**config.mk**
```make
export PLATFORM = asap7
export DESIGN_NAME = apb_counter_regs
export DESIGN_NICKNAME = d
export VERILOG_FILES = /design/src/rtl/apb_counter_regs.sv
export SDC_FILE = /design/constraint.sdc
export NUM_CORES = 1
export LEC_CHECK = 0
export ABC_AREA = 0
export BUFFER_PORTS_ARGS = -buffer_cell BUFx2_ASAP7_75t_R
export CORE_ASPECT_RATIO = 0.75
export CORE_MARGIN = 1.2
export CORE_UTILIZATION = 45
export CORNER = TC
export DETAILED_ROUTE_END_ITERATION = 16
export PLACE_DENSITY = 0.81
export SYNTH_ARGS = -nofsm -noshare
export SYNTH_HDL_FRONTEND = slang
export SYNTH_SLANG_ARGS = --single-unit
```
**constraint.sdc**
```tcl
# times in ps, capacitances in fF
create_clock -name clk -period 340 [get_ports clk]
set_input_delay 34 -clock clk [delete_from_list [all_inputs] [get_ports clk]]
set_output_delay 34 -clock clk [all_outputs]
set_load 10 [all_outputs]
```
**src/rtl/apb_counter_regs.sv**
```systemverilog
// APB3 register front-end for the countdown counter: CTRL, LOAD, COUNT, STATUS; level irq = PEND & IRQ_EN.
// Transfer takes 2 + WAIT_STATES cycles; PREADY held low during wait states; register side effects visible the cycle after completion.
module apb_counter_regs #(
   parameter int ADDR_W      = 12,
   parameter int WAIT_STATES = 0
) (
   input  logic              clk,
   input  logic              reset,
   input  logic              PSEL,
   input  logic              PENABLE,
   input  logic              PWRITE,
   input  logic [ADDR_W-1:0] PADDR,
   input  logic [31:0]       PWDATA,
   output logic [31:0]       PRDATA,
   output logic              PREADY,
   output logic              PSLVERR,
   output logic              cnt_en,
   output logic [15:0]       cnt_load,
   output logic              cnt_load_strobe,
   input  logic [15:0]       cnt_count,
   input  logic              cnt_intr_req,
   output logic              irq
);

   localparam logic [3:0] WS = 4'(WAIT_STATES);

   localparam logic [1:0] REG_CTRL   = 2'd0;
   localparam logic [1:0] REG_LOAD   = 2'd1;
   localparam logic [1:0] REG_COUNT  = 2'd2;
   localparam logic [1:0] REG_STATUS = 2'd3;

   typedef enum logic [1:0] {
      IDLE   = 2'd0,
      SETUP  = 2'd1,
      ACCESS = 2'd2
   } state_t;

   state_t      state, phase, next_state;
   logic [3:0]  wait_cnt, wait_nxt;
   logic        irq_en, intr_q, pend;
   logic [1:0]  reg_sel;
   logic        addr_err, err, xfer_done, complete;
   logic        wr_ctrl, wr_load, w1c, intr_rise;
   logic [31:0] rdata;
   logic        unused_bits;

   assign reg_sel     = PADDR[3:2];
   assign addr_err    = |PADDR[ADDR_W-1:4];
   assign unused_bits = ^{PADDR[1:0], PWDATA[31:16]};

   // The setup phase is decoded from IDLE in the cycle it appears, so the
   // access phase lands in ACCESS on the very next cycle (2-cycle transfer).
   always_comb begin
      phase      = state;
      next_state = state;
      wait_nxt   = wait_cnt;
      if (state == IDLE && PSEL && !PENABLE) phase = SETUP;
      case (phase)
         IDLE: next_state = IDLE;
         SETUP: begin
            next_state = ACCESS;
            wait_nxt   = WS;
         end
         ACCESS: begin
            if (!PSEL) begin
               next_state = IDLE;
               wait_nxt   = 4'd0;
            end else if (wait_cnt != 4'd0) begin
               wait_nxt = wait_cnt - 4'd1;
            end else begin
               next_state = IDLE;
            end
         end
         default: begin
            next_state = IDLE;
            wait_nxt   = 4'd0;
         end
      endcase
   end

   always_ff @(posedge clk or negedge reset) begin
      if (!reset) begin
         state    <= IDLE;
         wait_cnt <= 4'd0;
      end else begin
         state    <= next_state;
         wait_cnt <= wait_nxt;
      end
   end

   assign err       = addr_err | (PWRITE & (reg_sel == REG_COUNT));
   assign xfer_done = (state == ACCESS) && PSEL && (wait_cnt == 4'd0);
   assign complete  = xfer_done && !err;
   assign wr_ctrl   = complete && PWRITE && (reg_sel == REG_CTRL);
   assign wr_load   = complete && PWRITE && (reg_sel == REG_LOAD);
   assign w1c       = complete && PWRITE && (reg_sel == REG_STATUS) && PWDATA[0];
   assign intr_rise = cnt_intr_req && !intr_q;

   always_comb begin
      rdata = 32'h0;
      case (reg_sel)
         REG_CTRL:   rdata = {30'h0, irq_en, cnt_en};
         REG_LOAD:   rdata = {16'h0, cnt_load};
         REG_COUNT:  rdata = {16'h0, cnt_count};
         REG_STATUS: rdata = {30'h0, cnt_intr_req, pend};
         default:    rdata = 32'h0;
      endcase
   end

   assign PREADY  = xfer_done;
   assign PSLVERR = xfer_done && err;
   assign PRDATA  = complete ? rdata : 32'h0;

   always_ff @(posedge clk or negedge reset) begin
      if (!reset) begin
         cnt_en          <= 1'b0;
         irq_en          <= 1'b0;
         cnt_load        <= 16'h0;
         cnt_load_strobe <= 1'b0;
      end else begin
         cnt_load_strobe <= wr_load;
         if (wr_ctrl) begin
            cnt_en <= PWDATA[0];
            irq_en <= PWDATA[1];
         end
         if (wr_load) cnt_load <= PWDATA[15:0];
      end
   end

   // A new rising edge outranks a simultaneous W1C so no event is lost.
   always_ff @(posedge clk or negedge reset) begin
      if (!reset) begin
         intr_q <= 1'b0;
         pend   <= 1'b0;
         irq    <= 1'b0;
      end else begin
         intr_q <= cnt_intr_req;
         if (intr_rise)  pend <= 1'b1;
         else if (w1c)   pend <= 1'b0;
         irq <= pend & irq_en;
      end
   end

endmodule

```
==> impl_summary.txt, run 1 <==
----------------------------------------------------
[Finish]
  Number of non-filler instances in the completed layout ... around 360
  Area of all placed cells without fillers ... around 37 um^2
  Diode count ... 0
  Final Core Density ... 0.6826
  Fillers ... 307
  Final #Nets ... about 380
  Fraction of layout cells with a size suffix above 1 ... 0.4795
  Area growth from synthesis to layout ... 42.32%

[Run status]
  Result of the run ... finished, violations left
  Violations in the final reports ... negative setup slack

[Global route]
  Global-route wire length before repair ... around 1100 um
  Total track usage ... 0.08532
  Via count of the first global-routing pass ... 2,255
  Overall overflow remaining after global route ... 0
  Largest net degree at the start of global routing ... 28

[Setup path]
  CP Capture Type ... output pin
  Sequence of cells on the critical path ... NAND2x2 -> OR5x2 -> AOI211x1 -> BUFx3 -> AND2x2 -> BUFx6f
  Setup Crit Path Kind ... flop to output pin
  Crit path arrival time ... 310 ps
  Critical path data required time ... 306 ps
  Master of the slowest instance on the critical path ... DFFASRHQNx1_ASAP7_75t_R
  Nature of the critical path startpoint ... flop
  Worst-path fanout max ... 5
  Peak per-stage delay on the critical path ... 78 ps

[Power and ir drop]
  Post-layout total power ... 188.6 uW
  Static leakage ... 36.43 nW
  Pwr Density ... 5149 mW/mm^2
  Maximum resistive drop on vdd ... 2993 uV

[Die]
  FP Rows ... 23
  Horizontal extent of the die ... ~11 um
  Initial core utilization ... 0.4796
  Die Ht ... slightly below 9 um
  Boundary pin count ... 119
  Core Region ... 53.65 um^2
  Die area ... between 90 and 100 um^2

[Drt]
  M2 Routed Length ... 263 um
  Routed via count divided by cell count ... about 6.3
  Detailed router's first-iteration violation count ... 36
  Detailed-routed wire length on M3 ... 302 um
  DR WL/cell ... 1.939 um
  Number of nets with antenna violations after detailed routing ... 0
  DRC Markers ... 0
  Final wirelength ... 704 um
  M4 wire length ... 99 um
  First-pass iteration count of the detailed router ... 4
  Total number of vias ... 2,277

[Placement]
  Detailed placer's ending HPWL ... 540 um
  Port bufs ... 84
  Placer congestion estimate ... 0.5289
  Cell area reported after detailed placement ... between 30 and 40 um^2
  Dpl ws ... 31.44 ps
  DP Cell Count ... 352

[Timing]
  Max-Slew Margin vs Limit ... 0.6115
  Number of hold violations in the final report ... 0
  Crit path setup slack, layout ... -3.643 ps
  Worst-Margin Slew ... approximately 120 ps
  Final number of setup-violating endpoints ... 11
  Final hold slack ... 1.682 ps
  Skew final ... 4.686 ps
  Setup repair after global routing missed its margin ... yes
  Tmin final ... 343.6 ps
  Max Clk Rate ... between 2000 and 3000 MHz
  Sum of negative setup slack ... -28.30 ps
  Period Utilization, post-route ... 1.011
  Final Max Tran Viols ... 0

[Synth]
  Synth top area cells ... DFFASRHQNx1_ASAP7_75t_R (40%), OA21x2_ASAP7_75t_R (8.3%), AO22x1_ASAP7_75t_R (7.6%)
  Post-synthesis cell area ... 25.73 um^2
  Average footprint of a synthesized cell ... roughly 0.13 um^2
  Async set or reset register ratio after synthesis ... 1.000
  Number of unique standard cell types used by synthesis ... 28
  Top cells by count, synth ... INVx1_ASAP7_75t_R (31), DFFASRHQNx1_ASAP7_75t_R (27), BUFx2_ASAP7_75t_R (23)
  Most used flip-flop cell after synthesis ... DFFASRHQNx1_ASAP7_75t_R
  Share of the yosys chip area belonging to registers ... 0.3977
  Synth Instances ... 200
  Cell type with the highest aggregate area in the netlist ... DFFASRHQNx1_ASAP7_75t_R
  Count leader, synth ... INVx1_ASAP7_75t_R
  Count of state elements after synthesis ... 27
  Count of warnings emitted by yosys ... 1
  Top cell type's share of synthesized area ... 0.3977

[Job]
  Number of max-capacitance violations reported ... 0

[Clock tree]
  # H-tree levels ... 1
  Clock sink total ... 27
  Clock latency on the worst-skew pair ... roughly 52 ps
  Clock-pin transition on the worst setup and hold timing paths ... 46 ps
  Clock Tree Buf Depth ... 2
  Root buf cell ... BUFx2_ASAP7_75t_R
  Number of clock buffers inserted by TritonCTS ... 3
  Clock tree from TritonCTS ... done

[Hold path]
  HP Class ... input pin to flop

----------------------------------------------------
cells by family (layout without fill, tap and decap cells):
kind of cell | after synthesis | after routing | share of synthesized area
AOI/OAI and AO/OA | 49 | 49 | 0.2176
buffers and inverters | 59 | 135 | 0.1484
DFF | 27 | 27 | 0.3977
other | 2 | 43 | 0.003399
and+or+nand+nor | 63 | 63 | 0.2329
report_power, final:
part	total [mW]	switching [mW]	internal [mW]
Sequential	0.0656	0.00358	0.0620
Clock	0.0501	0.0286	0.0215
Combinational	0.0729	0.0450	0.0279
cell usage in the layout (no fill, tap or decap), drive strengths merged:
master	Yosys	final
OA21	21	21
TIELO	1	16
OR4	18	18
BUF	27	103
INV	32	32
AO32	1	1
OR2	1	1
OAI22	1	1
OR5	3	3
OAI21	1	1
OR3	3	3
OA211	2	2
AND4	4	4
AOI21	3	3
TIEHI	1	27
NAND2	6	6
DFFASRHQN	27	27
AND3	3	3
AO22	15	15
AO21	4	4
AOI211	1	1
NOR2	3	3
AND2	22	22
critical path: cells and delay by family, from the launching register on:
| kind | cells | cell delay, ps |
|---|---|---|
| simple gates | 3 | 93 |
| buf+inv | 2 | 53 |
| flops | 1 | 78 |
| compound gates | 1 | 31 |
state kept, by name, indices dropped and copies added (netlist names):
signal           flops
irq_en               1
cnt_load            16
pend                 1
irq                  1
wait_cnt             4
cnt_load_strobe      1
intr_q               1
cnt_en               1
state                1
cell type report:
class | count | area [um^2] | share of cell area
clock buffer | 4 | 0.4228 | 0.01154
tie | 43 | 1.881 | 0.05135
inverter | 32 | 1.443 | 0.03941
tap | 46 | 1.341 | 0.03662
multi-input combinational | 112 | 11.94 | 0.3260
sequential | 27 | 10.24 | 0.2795
timing repair buffer | 99 | 9.360 | 0.2556
routing by layer:
metal | part of all wire | GRT usage
M7 | 0 | 0
M6 | 0 | 0
M5 | 0.054 | 0.02762
M4 | 0.14 | 0.04163
M3 | 0.43 | 0.1649
M2 | 0.37 | 0.1838
timing repair:
| item | in CTS | in global routing |
|---|---|---|
| endpoints found under the setup margin | 17 | 17 |
| cloned | 1 | 0 |
| setup buffers | 3 | 0 |
| endpoints found under the hold margin | 29 | 0 |
| pin swaps | 3 | 1 |
| gates resized for setup | 53 | 10 |
| hold buffers | 3 | 0 |
final timing paths:
path | to | slack, ps | cells after the start | startpoint
max | PRDATA[15] | -4 | 6 | wait_cnt[1]$_DFFE_PN0P_
min | state[1]$_DFFE_PN0P_ | 2 | 3 | PENABLE
max reg2reg | cnt_load[4]$_DFFE_PN0P_ | 32 | 7 | wait_cnt[1]$_DFFE_PN0P_
min reg2reg | cnt_en$_DFFE_PN0P_ | 57 | 1 | cnt_en$_DFFE_PN0P_
max in group asynchronous | cnt_load[14]$_DFFE_PN0P_ | 302 | 2 | reset
min in group asynchronous | cnt_load[15]$_DFFE_PN0P_ | 7 | 2 | reset
No activity file was read; power rests on OpenSTA's default activity.
==> inputs of run 2 (changes only) <==
Settings changed: BUFFER_PORTS_ARGS -buffer_cell BUFx2_ASAP7_75t_R to default, DONT_BUFFER_PORTS from default to 1, PLACE_DENSITY 0.81 to default.
==> run 2 against run 1 <==
- the run still ends with negative setup slack unresolved
- global-route usage fell by 0.49 points
- hold slack better by 0.33 ps
- routed wire length shrank 5.8%
- flip-flop and latch count is the same
- clock skew grew 1.4 ps
- combinational power is 5.9% lower
- design area down 19%
- largest cell class unchanged
==> impl_summary.txt, run 2 (synthesis gave the netlist of run 1 again) <==
----------------------------------------------------
[Power and ir drop]
  Static leakage ... 23.25 nW (-36%)
  Maximum resistive drop on vdd ... 2793 uV (-6.7%)
  Post-layout total power ... 173.2 uW (-8.1%)
  Pwr Density ... 5841 mW/mm^2 (+13%)

[Clock tree]
  Number of clock buffers inserted by TritonCTS ... 3 (unchanged)
  Clock sink total ... 27 (unchanged)
  Clock latency on the worst-skew pair ... 51 ps (about the same)
  Clock Tree Buf Depth ... 2 (unchanged)
  Clock tree from TritonCTS ... done
  Clock-pin transition on the worst setup and hold timing paths ... 45 ps (about the same)
  Root buf cell ... BUFx2_ASAP7_75t_R
  # H-tree levels ... 1 (unchanged)

[Job]
  Number of max-capacitance violations reported ... 0 (unchanged)

[Drt]
  DRC Markers ... 0 (unchanged)
  Number of nets with antenna violations after detailed routing ... 0 (unchanged)
  M4 wire length ... 106 um (+7.1%)
  Detailed router's first-iteration violation count ... 20 (-44%)
  Detailed-routed wire length on M3 ... 288 um (-4.6%)
  DR WL/cell ... 2.286 um (+18%)
  First-pass iteration count of the detailed router ... 2 (-2)
  Total number of vias ... 2,003 (-12%)
  Final wirelength ... 663 um (-5.8%)
  M2 Routed Length ... 216 um (-18%)
  Routed via count divided by cell count ... 6.907 (+10%)

[Timing]
  Period Utilization, post-route ... 1.027 (+0.01633)
  Tmin final ... 349.2 ps (+5.552 ps)
  Skew final ... 6.056 ps (+1.370 ps)
  Worst-Margin Slew ... 118.4 ps (-5.943 ps)
  Setup repair after global routing missed its margin ... yes
  Final Max Tran Viols ... 0 (unchanged)
  Final number of setup-violating endpoints ... 12 (+1)
  Max Clk Rate ... 2864 MHz (-1.6%)
  Number of hold violations in the final report ... 0 (unchanged)
  Max-Slew Margin vs Limit ... 0.6301 (+0.01857)
  Sum of negative setup slack ... -50.50 ps (-22.21 ps)
  Crit path setup slack, layout ... -9.195 ps (-5.552 ps)

[Finish]
  Biggest registers after layout ... cnt_load x16, wait_cnt x4
  FF+latch area ... 10.24 um^2 (unchanged)
  Final Core Density ... 0.5527 (-0.1299)
  Fraction of layout cells with a size suffix above 1 ... 0.3238 (-0.1557)
  Commonest non-fill, non-tap cells in the layout ... INVx1_ASAP7_75t_R (31), DFFASRHQNx1_ASAP7_75t_R (27), TIEHIx1_ASAP7_75t_R (27)
  Combined area of the multi-input logic cells ... 12.23 um^2 (+2.4%)
  Fillers ... 299 (-2.6%)
  Number of flip-flops in the largest register ... 16 (unchanged)
  Final #Nets ... 311 (-19%)
  Register ranked first by flip-flop count ... cnt_load
  Area growth from synthesis to layout ... 15.24%
  Diode count ... 0 (unchanged)
  Area of all placed cells without fillers ... 29.66 um^2 (-19%)
  Most common cell after layout, fill and taps aside ... INVx1_ASAP7_75t_R

[Setup path]
  Worst-path fanout max ... 6 (+1)
  Logic depth of the worst register-to-register path ... 7 (unchanged)
  Crit path arrival time ... 315 ps (+6 ps)
  Nature of the critical path startpoint ... flop
  Reg-to-Reg End ... cnt_load[7]$_DFFE_PN0P_
  Start of the worst register-to-register path ... wait_cnt[1]$_DFFE_PN0P_
  Setup Crit Path Kind ... flop to output pin
  Setup slack of the most critical reg-to-reg path ... 49 ps (+17 ps)
  Critical path data required time ... 306 ps (about the same)
  CP Capture Type ... output pin

[Run status]
  Violations in the final reports ... negative setup slack
  Result of the run ... finished, violations left

[Global route]
  Total track usage ... 0.08046 (-0.004855)
  Global-route wire length before repair ... 1007 um (-7.0%)
  Overall overflow remaining after global route ... 0 (unchanged)
  Largest net degree at the start of global routing ... 28 (unchanged)
  Via count of the first global-routing pass ... 1,944 (-14%)

[Hold path]
  HP Class ... input pin to flop
  Hold EP ... cnt_load_strobe$_DFF_PN0_
  Count of cells along the worst hold path ... 2 (-1)
  HP Start ... PWRITE

[Die]
  Die area ... 99.62 um^2 (unchanged)
  Core Region ... 53.65 um^2 (unchanged)
  Boundary pin count ... 119 (unchanged)
  FP Rows ... 23 (unchanged)
  Initial core utilization ... 0.4796 (unchanged)
  Die Ht ... 8.949 um (unchanged)
  Horizontal extent of the die ... 11.13 um (unchanged)

[Placement]
  Port bufs ... 0 (-100%)
  Detailed placer's ending HPWL ... 491.7 um (-8.9%)
  Cell area reported after detailed placement ... 27.19 um^2 (-19%)
  Placer congestion estimate ... 0.5428 (+2.6%)
  Dpl ws ... 28.55 ps (-2.888 ps)

----------------------------------------------------
[run 2: cell types whose count changed in the layout (fill, tap and decap cells not counted)]
cell                 change
AND2x2_ASAP7_75t_R       -5
AND2x4_ASAP7_75t_R       +5
BUFx10_ASAP7_75t_R       -1
BUFx12f_ASAP7_75t_R      -6
BUFx2_ASAP7_75t_R       -58
BUFx3_ASAP7_75t_R        +2
BUFx4f_ASAP7_75t_R       -1
BUFx6f_ASAP7_75t_R       -9
[run 2: final cells by class]
class | count | area share
multi-input combinational | 112 | 0.4125
sequential | 27 | 0.3451
timing repair buffer | 26 | 0.07522
tie | 43 | 0.06342
inverter | 32 | 0.04867
tap | 46 | 0.04523
clock buffer | 4 | 0.009833
[run 2: how the worst max path moves through the flow]
stage	to	cells after the start	start
2_1_floorplan	PRDATA[0]	6	wait_cnt[0]$_DFFE_PN0P_
3_3_place_gp	PRDATA[0]	5	wait_cnt[1]$_DFFE_PN0P_
3_5_place_dp	PRDATA[0]	5	wait_cnt[1]$_DFFE_PN0P_
4_1_cts	PRDATA[0]	5	wait_cnt[0]$_DFFE_PN0P_
5_1_grt	PRDATA[0]	5	wait_cnt[1]$_DFFE_PN0P_
6_report	PRDATA[0]	5	wait_cnt[1]$_DFFE_PN0P_
[run 2: what timing repair did]
| action | in CTS | in global routing |
|---|---|---|
| hold endpoints to repair | 35 | 2 |
| hold buffers | 10 | 1 |
| endpoints found under the setup margin | 17 | 17 |
| pin swaps | 2 | 3 |
| gates cloned | 1 | 0 |
| setup buffers | 5 | 1 |
| resized for setup | 12 | 2 |
[run 2: metal layers]
metal | global-route usage | vias up | share of wire
M5 | 0.03107 | 0 | 0.077
M6 | 0 | 0 | 0
M3 | 0.1556 | 201 | 0.43
M1 | - | 712 | -
M7 | 0 | - | 0
M4 | 0.05053 | 51 | 0.16
M2 | 0.1582 | 1039 | 0.33
[run 2: per-stage QoR]
| stage | cells | hold slack, ps |
|---|---|---|
| finish | 290 | 2.008 |
| global route | 290 | 0.2181 |
| CTS | 288 | 0.4542 |
| detailed placement | 268 | 13.46 |
| global placement | 268 | 13.51 |
| floorplan | 241 | 12.84 |
[run 2: worst max-delay path: stages (launching register included)]
cell and delay, ps:
DFFASRHQNx1_ASAP7_75t_R 77, NAND2x2_ASAP7_75t_R 14, OR5x2_ASAP7_75t_R 62, AOI211x1_ASAP7_75t_R 31, BUFx3_ASAP7_75t_R 33, OA21x2_ASAP7_75t_R 44
[run 2: power breakdown]
| part | leakage, nW | internal (mW) | total [mW] | switching (mW) |
|---|---|---|---|---|
| sequential | 4.14 | 0.0620 | 0.0654 | 0.00339 |
| clock | 0.273 | 0.0121 | 0.0393 | 0.0272 |
| combinational | 18.8 | 0.0259 | 0.0686 | 0.0427 |
| total | 23.3 | 0.0999 | 0.173 | 0.0733 |
==> inputs of run 3 (changes only) <==
Settings changed: ABC_AREA 0 to 1.
==> run 3 against run 2 <==
- the flow now finishes without violations
- register-to-register slack got worse by 18 ps
- clock-buffer cell count shrank 1
- sequential share of layout area down 7.5 points
- combinational power shrank 38%
- worst setup slack better by 17 ps
- sequential power decreased by 18%
- clock power is 6.1% higher
- non-clock buffer count grew 55
- utilization is 4.5 points higher
==> impl_summary.txt, run 3 <==
----------------------------------------------------
[Global route]
  Total track usage ... 0.07626 (-0.004200)
  Via count of the first global-routing pass ... 2,203 (+13%)
  Largest net degree at the start of global routing ... 28 (unchanged)
  Overall overflow remaining after global route ... 0 (unchanged)
  Global-route wire length before repair ... 1077 um (+7.0%)

[Synth]
  Average footprint of a synthesized cell ... 0.1366 um^2 (+6.2%)
  Post-synthesis cell area ... 30.20 um^2 (+17%)
  Top cell type's share of synthesized area ... 0.3390 (-0.05877)
  Synth Instances ... 221 (+11%)
  Share of the yosys chip area belonging to registers ... 0.3390 (-0.05877)
  Top cells by count, synth ... INVx1_ASAP7_75t_R (28), DFFASRHQNx1_ASAP7_75t_R (27), NOR2x1_ASAP7_75t_R (23)
  Number of unique standard cell types used by synthesis ... 26 (-7.1%)
  Count leader, synth ... INVx1_ASAP7_75t_R
  Synth top area cells ... DFFASRHQNx1_ASAP7_75t_R (34%), NOR3x1_ASAP7_75t_R (11%), AO22x1_ASAP7_75t_R (7.4%)
  Cell type with the highest aggregate area in the netlist ... DFFASRHQNx1_ASAP7_75t_R
  Most used flip-flop cell after synthesis ... DFFASRHQNx1_ASAP7_75t_R
  Count of warnings emitted by yosys ... 1 (unchanged)
  Count of state elements after synthesis ... 27 (unchanged)
  Async set or reset register ratio after synthesis ... 1.000 (unchanged)

[Clock tree]
  Clock latency on the worst-skew pair ... 53 ps (+2 ps)
  Clock sink total ... 27 (unchanged)
  Clock-pin transition on the worst setup and hold timing paths ... 51 ps (+6 ps)
  # H-tree levels ... 1 (unchanged)
  Clock Tree Buf Depth ... 2 (unchanged)
  Number of clock buffers inserted by TritonCTS ... 3 (unchanged)
  Root buf cell ... BUFx2_ASAP7_75t_R
  Clock tree from TritonCTS ... done

[Die]
  Boundary pin count ... 119 (unchanged)
  Die Ht ... 9.494 um (+6.1%)
  FP Rows ... 25 (+8.7%)
  Die area ... 112.6 um^2 (+13%)
  Initial core utilization ... 0.4761 (-0.003540)
  Horizontal extent of the die ... 11.86 um (+6.5%)
  Core Region ... 63.42 um^2 (+18%)

[Setup path]
  Stages on the worst setup path ... 6 (+1)
  Setup Crit Path Kind ... flop to output pin
  Nature of the critical path startpoint ... flop
  Peak per-stage delay on the critical path ... 79 ps (+2 ps)
  Reg-to-Reg End ... irq_en$_DFFE_PN0P_
  Setup slack of the most critical reg-to-reg path ... 31 ps (-18 ps)
  Top delay family on crit path ... buffers and inverters
  Sequence of cells on the critical path ... NOR2x2 -> INVx2 -> NOR3x2 -> BUFx6f -> AND3x1 -> BUFx3
  Crit path arrival time ... 298 ps (-17 ps)
  Logic depth of the worst register-to-register path ... 7 (unchanged)
  Master of the slowest instance on the critical path ... DFFASRHQNx1_ASAP7_75t_R
  CP Capture Type ... output pin
  Crit path buffers/inverters ... 3 (+2)
  Start of the worst register-to-register path ... wait_cnt[1]$_DFFE_PN0P_
  Critical path data required time ... 306 ps (about the same)
  Worst-path fanout max ... 15 (+9)

[Timing]
  Number of hold violations in the final report ... 0 (unchanged)
  Skew final ... 4.748 ps (-1.308 ps)
  Max-Slew Margin vs Limit ... 0.6132 (-0.01684)
  Final number of setup-violating endpoints ... 0 (-12)
  Tmin final ... 332.1 ps (-17.07 ps)
  Period Utilization, post-route ... 0.9768 (-0.05021)
  Worst-Margin Slew ... 123.8 ps (+5.389 ps)
  Setup repair after global routing missed its margin ... no
  Final Max Tran Viols ... 0 (unchanged)
  Final hold slack ... 3.876 ps (+1.869 ps)
  Max Clk Rate ... 3011 MHz (+5.1%)
  Sum of negative setup slack ... 0 ps (+50.50 ps)

[Finish]
  Number of flip-flops in the largest register ... 16 (unchanged)
  Area growth from synthesis to layout ... 25.45%
  Diode count ... 0 (unchanged)
  Final Core Density ... 0.5972 (+0.04452)
  Register ranked first by flip-flop count ... cnt_load
  Most common cell after layout, fill and taps aside ... BUFx2_ASAP7_75t_R
  Fillers ... 381 (+27%)
  Final #Nets ... 387 (+24%)
  Commonest non-fill, non-tap cells in the layout ... BUFx2_ASAP7_75t_R (46), BUFx3_ASAP7_75t_R (37), INVx1_ASAP7_75t_R (28)
  Number of non-filler instances in the completed layout ... 370 (+28%)
  Fraction of layout cells with a size suffix above 1 ... 0.3406 (+0.01685)
  Biggest registers after layout ... cnt_load x16, wait_cnt x4

[Drt]
  DRC Markers ... 0 (unchanged)
  Final wirelength ... 700 um (+5.6%)
  Detailed router's first-iteration violation count ... 45 (+130%)
  DR WL/cell ... 1.892 um (-17%)
  First-pass iteration count of the detailed router ... 3 (+1)
  Routed via count divided by cell count ... 6.073 (-12%)
  Total number of vias ... 2,247 (+12%)
  Number of nets with antenna violations after detailed routing ... 0 (unchanged)

[Power and ir drop]
  Static leakage ... 30.05 nW (+29%)
  Post-layout total power ... 137.3 uW (-21%)
  Pwr Density ... 3626 mW/mm^2 (-38%)
  Maximum resistive drop on vdd ... 2021 uV (-28%)

[Hold path]
  HP Start ... PADDR[2]
  Hold EP ... cnt_en$_DFFE_PN0P_
  Count of cells along the worst hold path ... 3 (+1)
  HP Class ... input pin to flop

[Placement]
  Detailed placer's ending HPWL ... 523.2 um (+6.4%)
  Port bufs ... 0 (unchanged)
  DP Cell Count ... 321 (+20%)
  Placer congestion estimate ... 0.5261 (-3.1%)

[Job]
  Number of max-capacitance violations reported ... 0 (unchanged)

[Run status]
  Result of the run ... completed

----------------------------------------------------
==> run 3: worst max path at each step <==
| stage | start | to | slack (ps) |
|---|---|---|---|
| floorplan | state[1]$_DFFE_PN0P_ | PRDATA[10] | 43 |
| global placement | wait_cnt[0]$_DFFE_PN0P_ | cnt_load[7]$_DFFE_PN0P_ | 41 |
| detailed placement | wait_cnt[0]$_DFFE_PN0P_ | cnt_load[14]$_DFFE_PN0P_ | 39 |
| CTS | state[1]$_DFFE_PN0P_ | PRDATA[13] | 0.4 |
| global route | state[1]$_DFFE_PN0P_ | PRDATA[10] | 0.2 |
| finish | state[1]$_DFFE_PN0P_ | PRDATA[13] | 8 |
==> run 3: repair_timing <==
| action | 4_1_cts | 5_1_grt |
|---|---|---|
| gates cloned | 0 | 0 |
| endpoints found under the hold margin | 49 | 0 |
| hold buffers | 43 | 0 |
| pin swaps | 0 | 0 |
| endpoints found under the setup margin | 14 | 14 |
| setup buffers | 2 | 0 |
| resized for setup | 2 | 1 |
==> run 3: final cells by class <==
| type | count | area [um^2] | area share |
|---|---|---|---|
| multi-input combinational | 134 | 16.08 | 0.4246 |
| sequential | 27 | 10.24 | 0.2702 |
| tie | 43 | 1.881 | 0.04965 |
| clock inverter | 1 | 0.08748 | 0.002309 |
| inverter | 31 | 1.400 | 0.03695 |
| tap | 50 | 1.458 | 0.03849 |
| timing repair buffer | 81 | 6.517 | 0.1721 |
| clock buffer | 3 | 0.2187 | 0.005774 |
==> run 3: per-stage QoR <==
stage          worst slack [ps]  cell area (um^2)
3_5_place_dp              39.50             34.20
3_3_place_gp              41.46             34.20
5_1_grt                  0.2276             37.88
2_1_floorplan             42.56             31.99
6_report                  7.876             37.88
4_1_cts                  0.3668             37.85
==> run 3: cells by family after synthesis <==
family	after synthesis	synth area share
AO/OA/AOI/OAI	47	0.1845
AND/OR/NAND/NOR	87	0.3481
buffers and inverters	58	0.1255
other	2	0.002897
flip-flops	27	0.3390
==> run 3: worst reg2reg max path: cells and delay by family, from the launching register on <==
kind,cells,stage delay (ps)
buf+inv,2,76
simple gates,5,132
flops,1,88
==> run 3: layer usage <==
metal	GRT usage	wire [um]	share of wire
M2	0.1601	250	0.36
M4	0.04313	86	0.12
M3	0.1401	305	0.44
M5	0.03175	57	0.081
M7	0	0	0
M6	0	0	0
==> run 3: power breakdown <==
part           switching [mW]  leakage (nW)  total (mW)  internal, mW
clock network          0.0309         0.307      0.0417        0.0108
registers            0.000392          3.90      0.0534        0.0530
logic                  0.0321          25.8      0.0423        0.0102
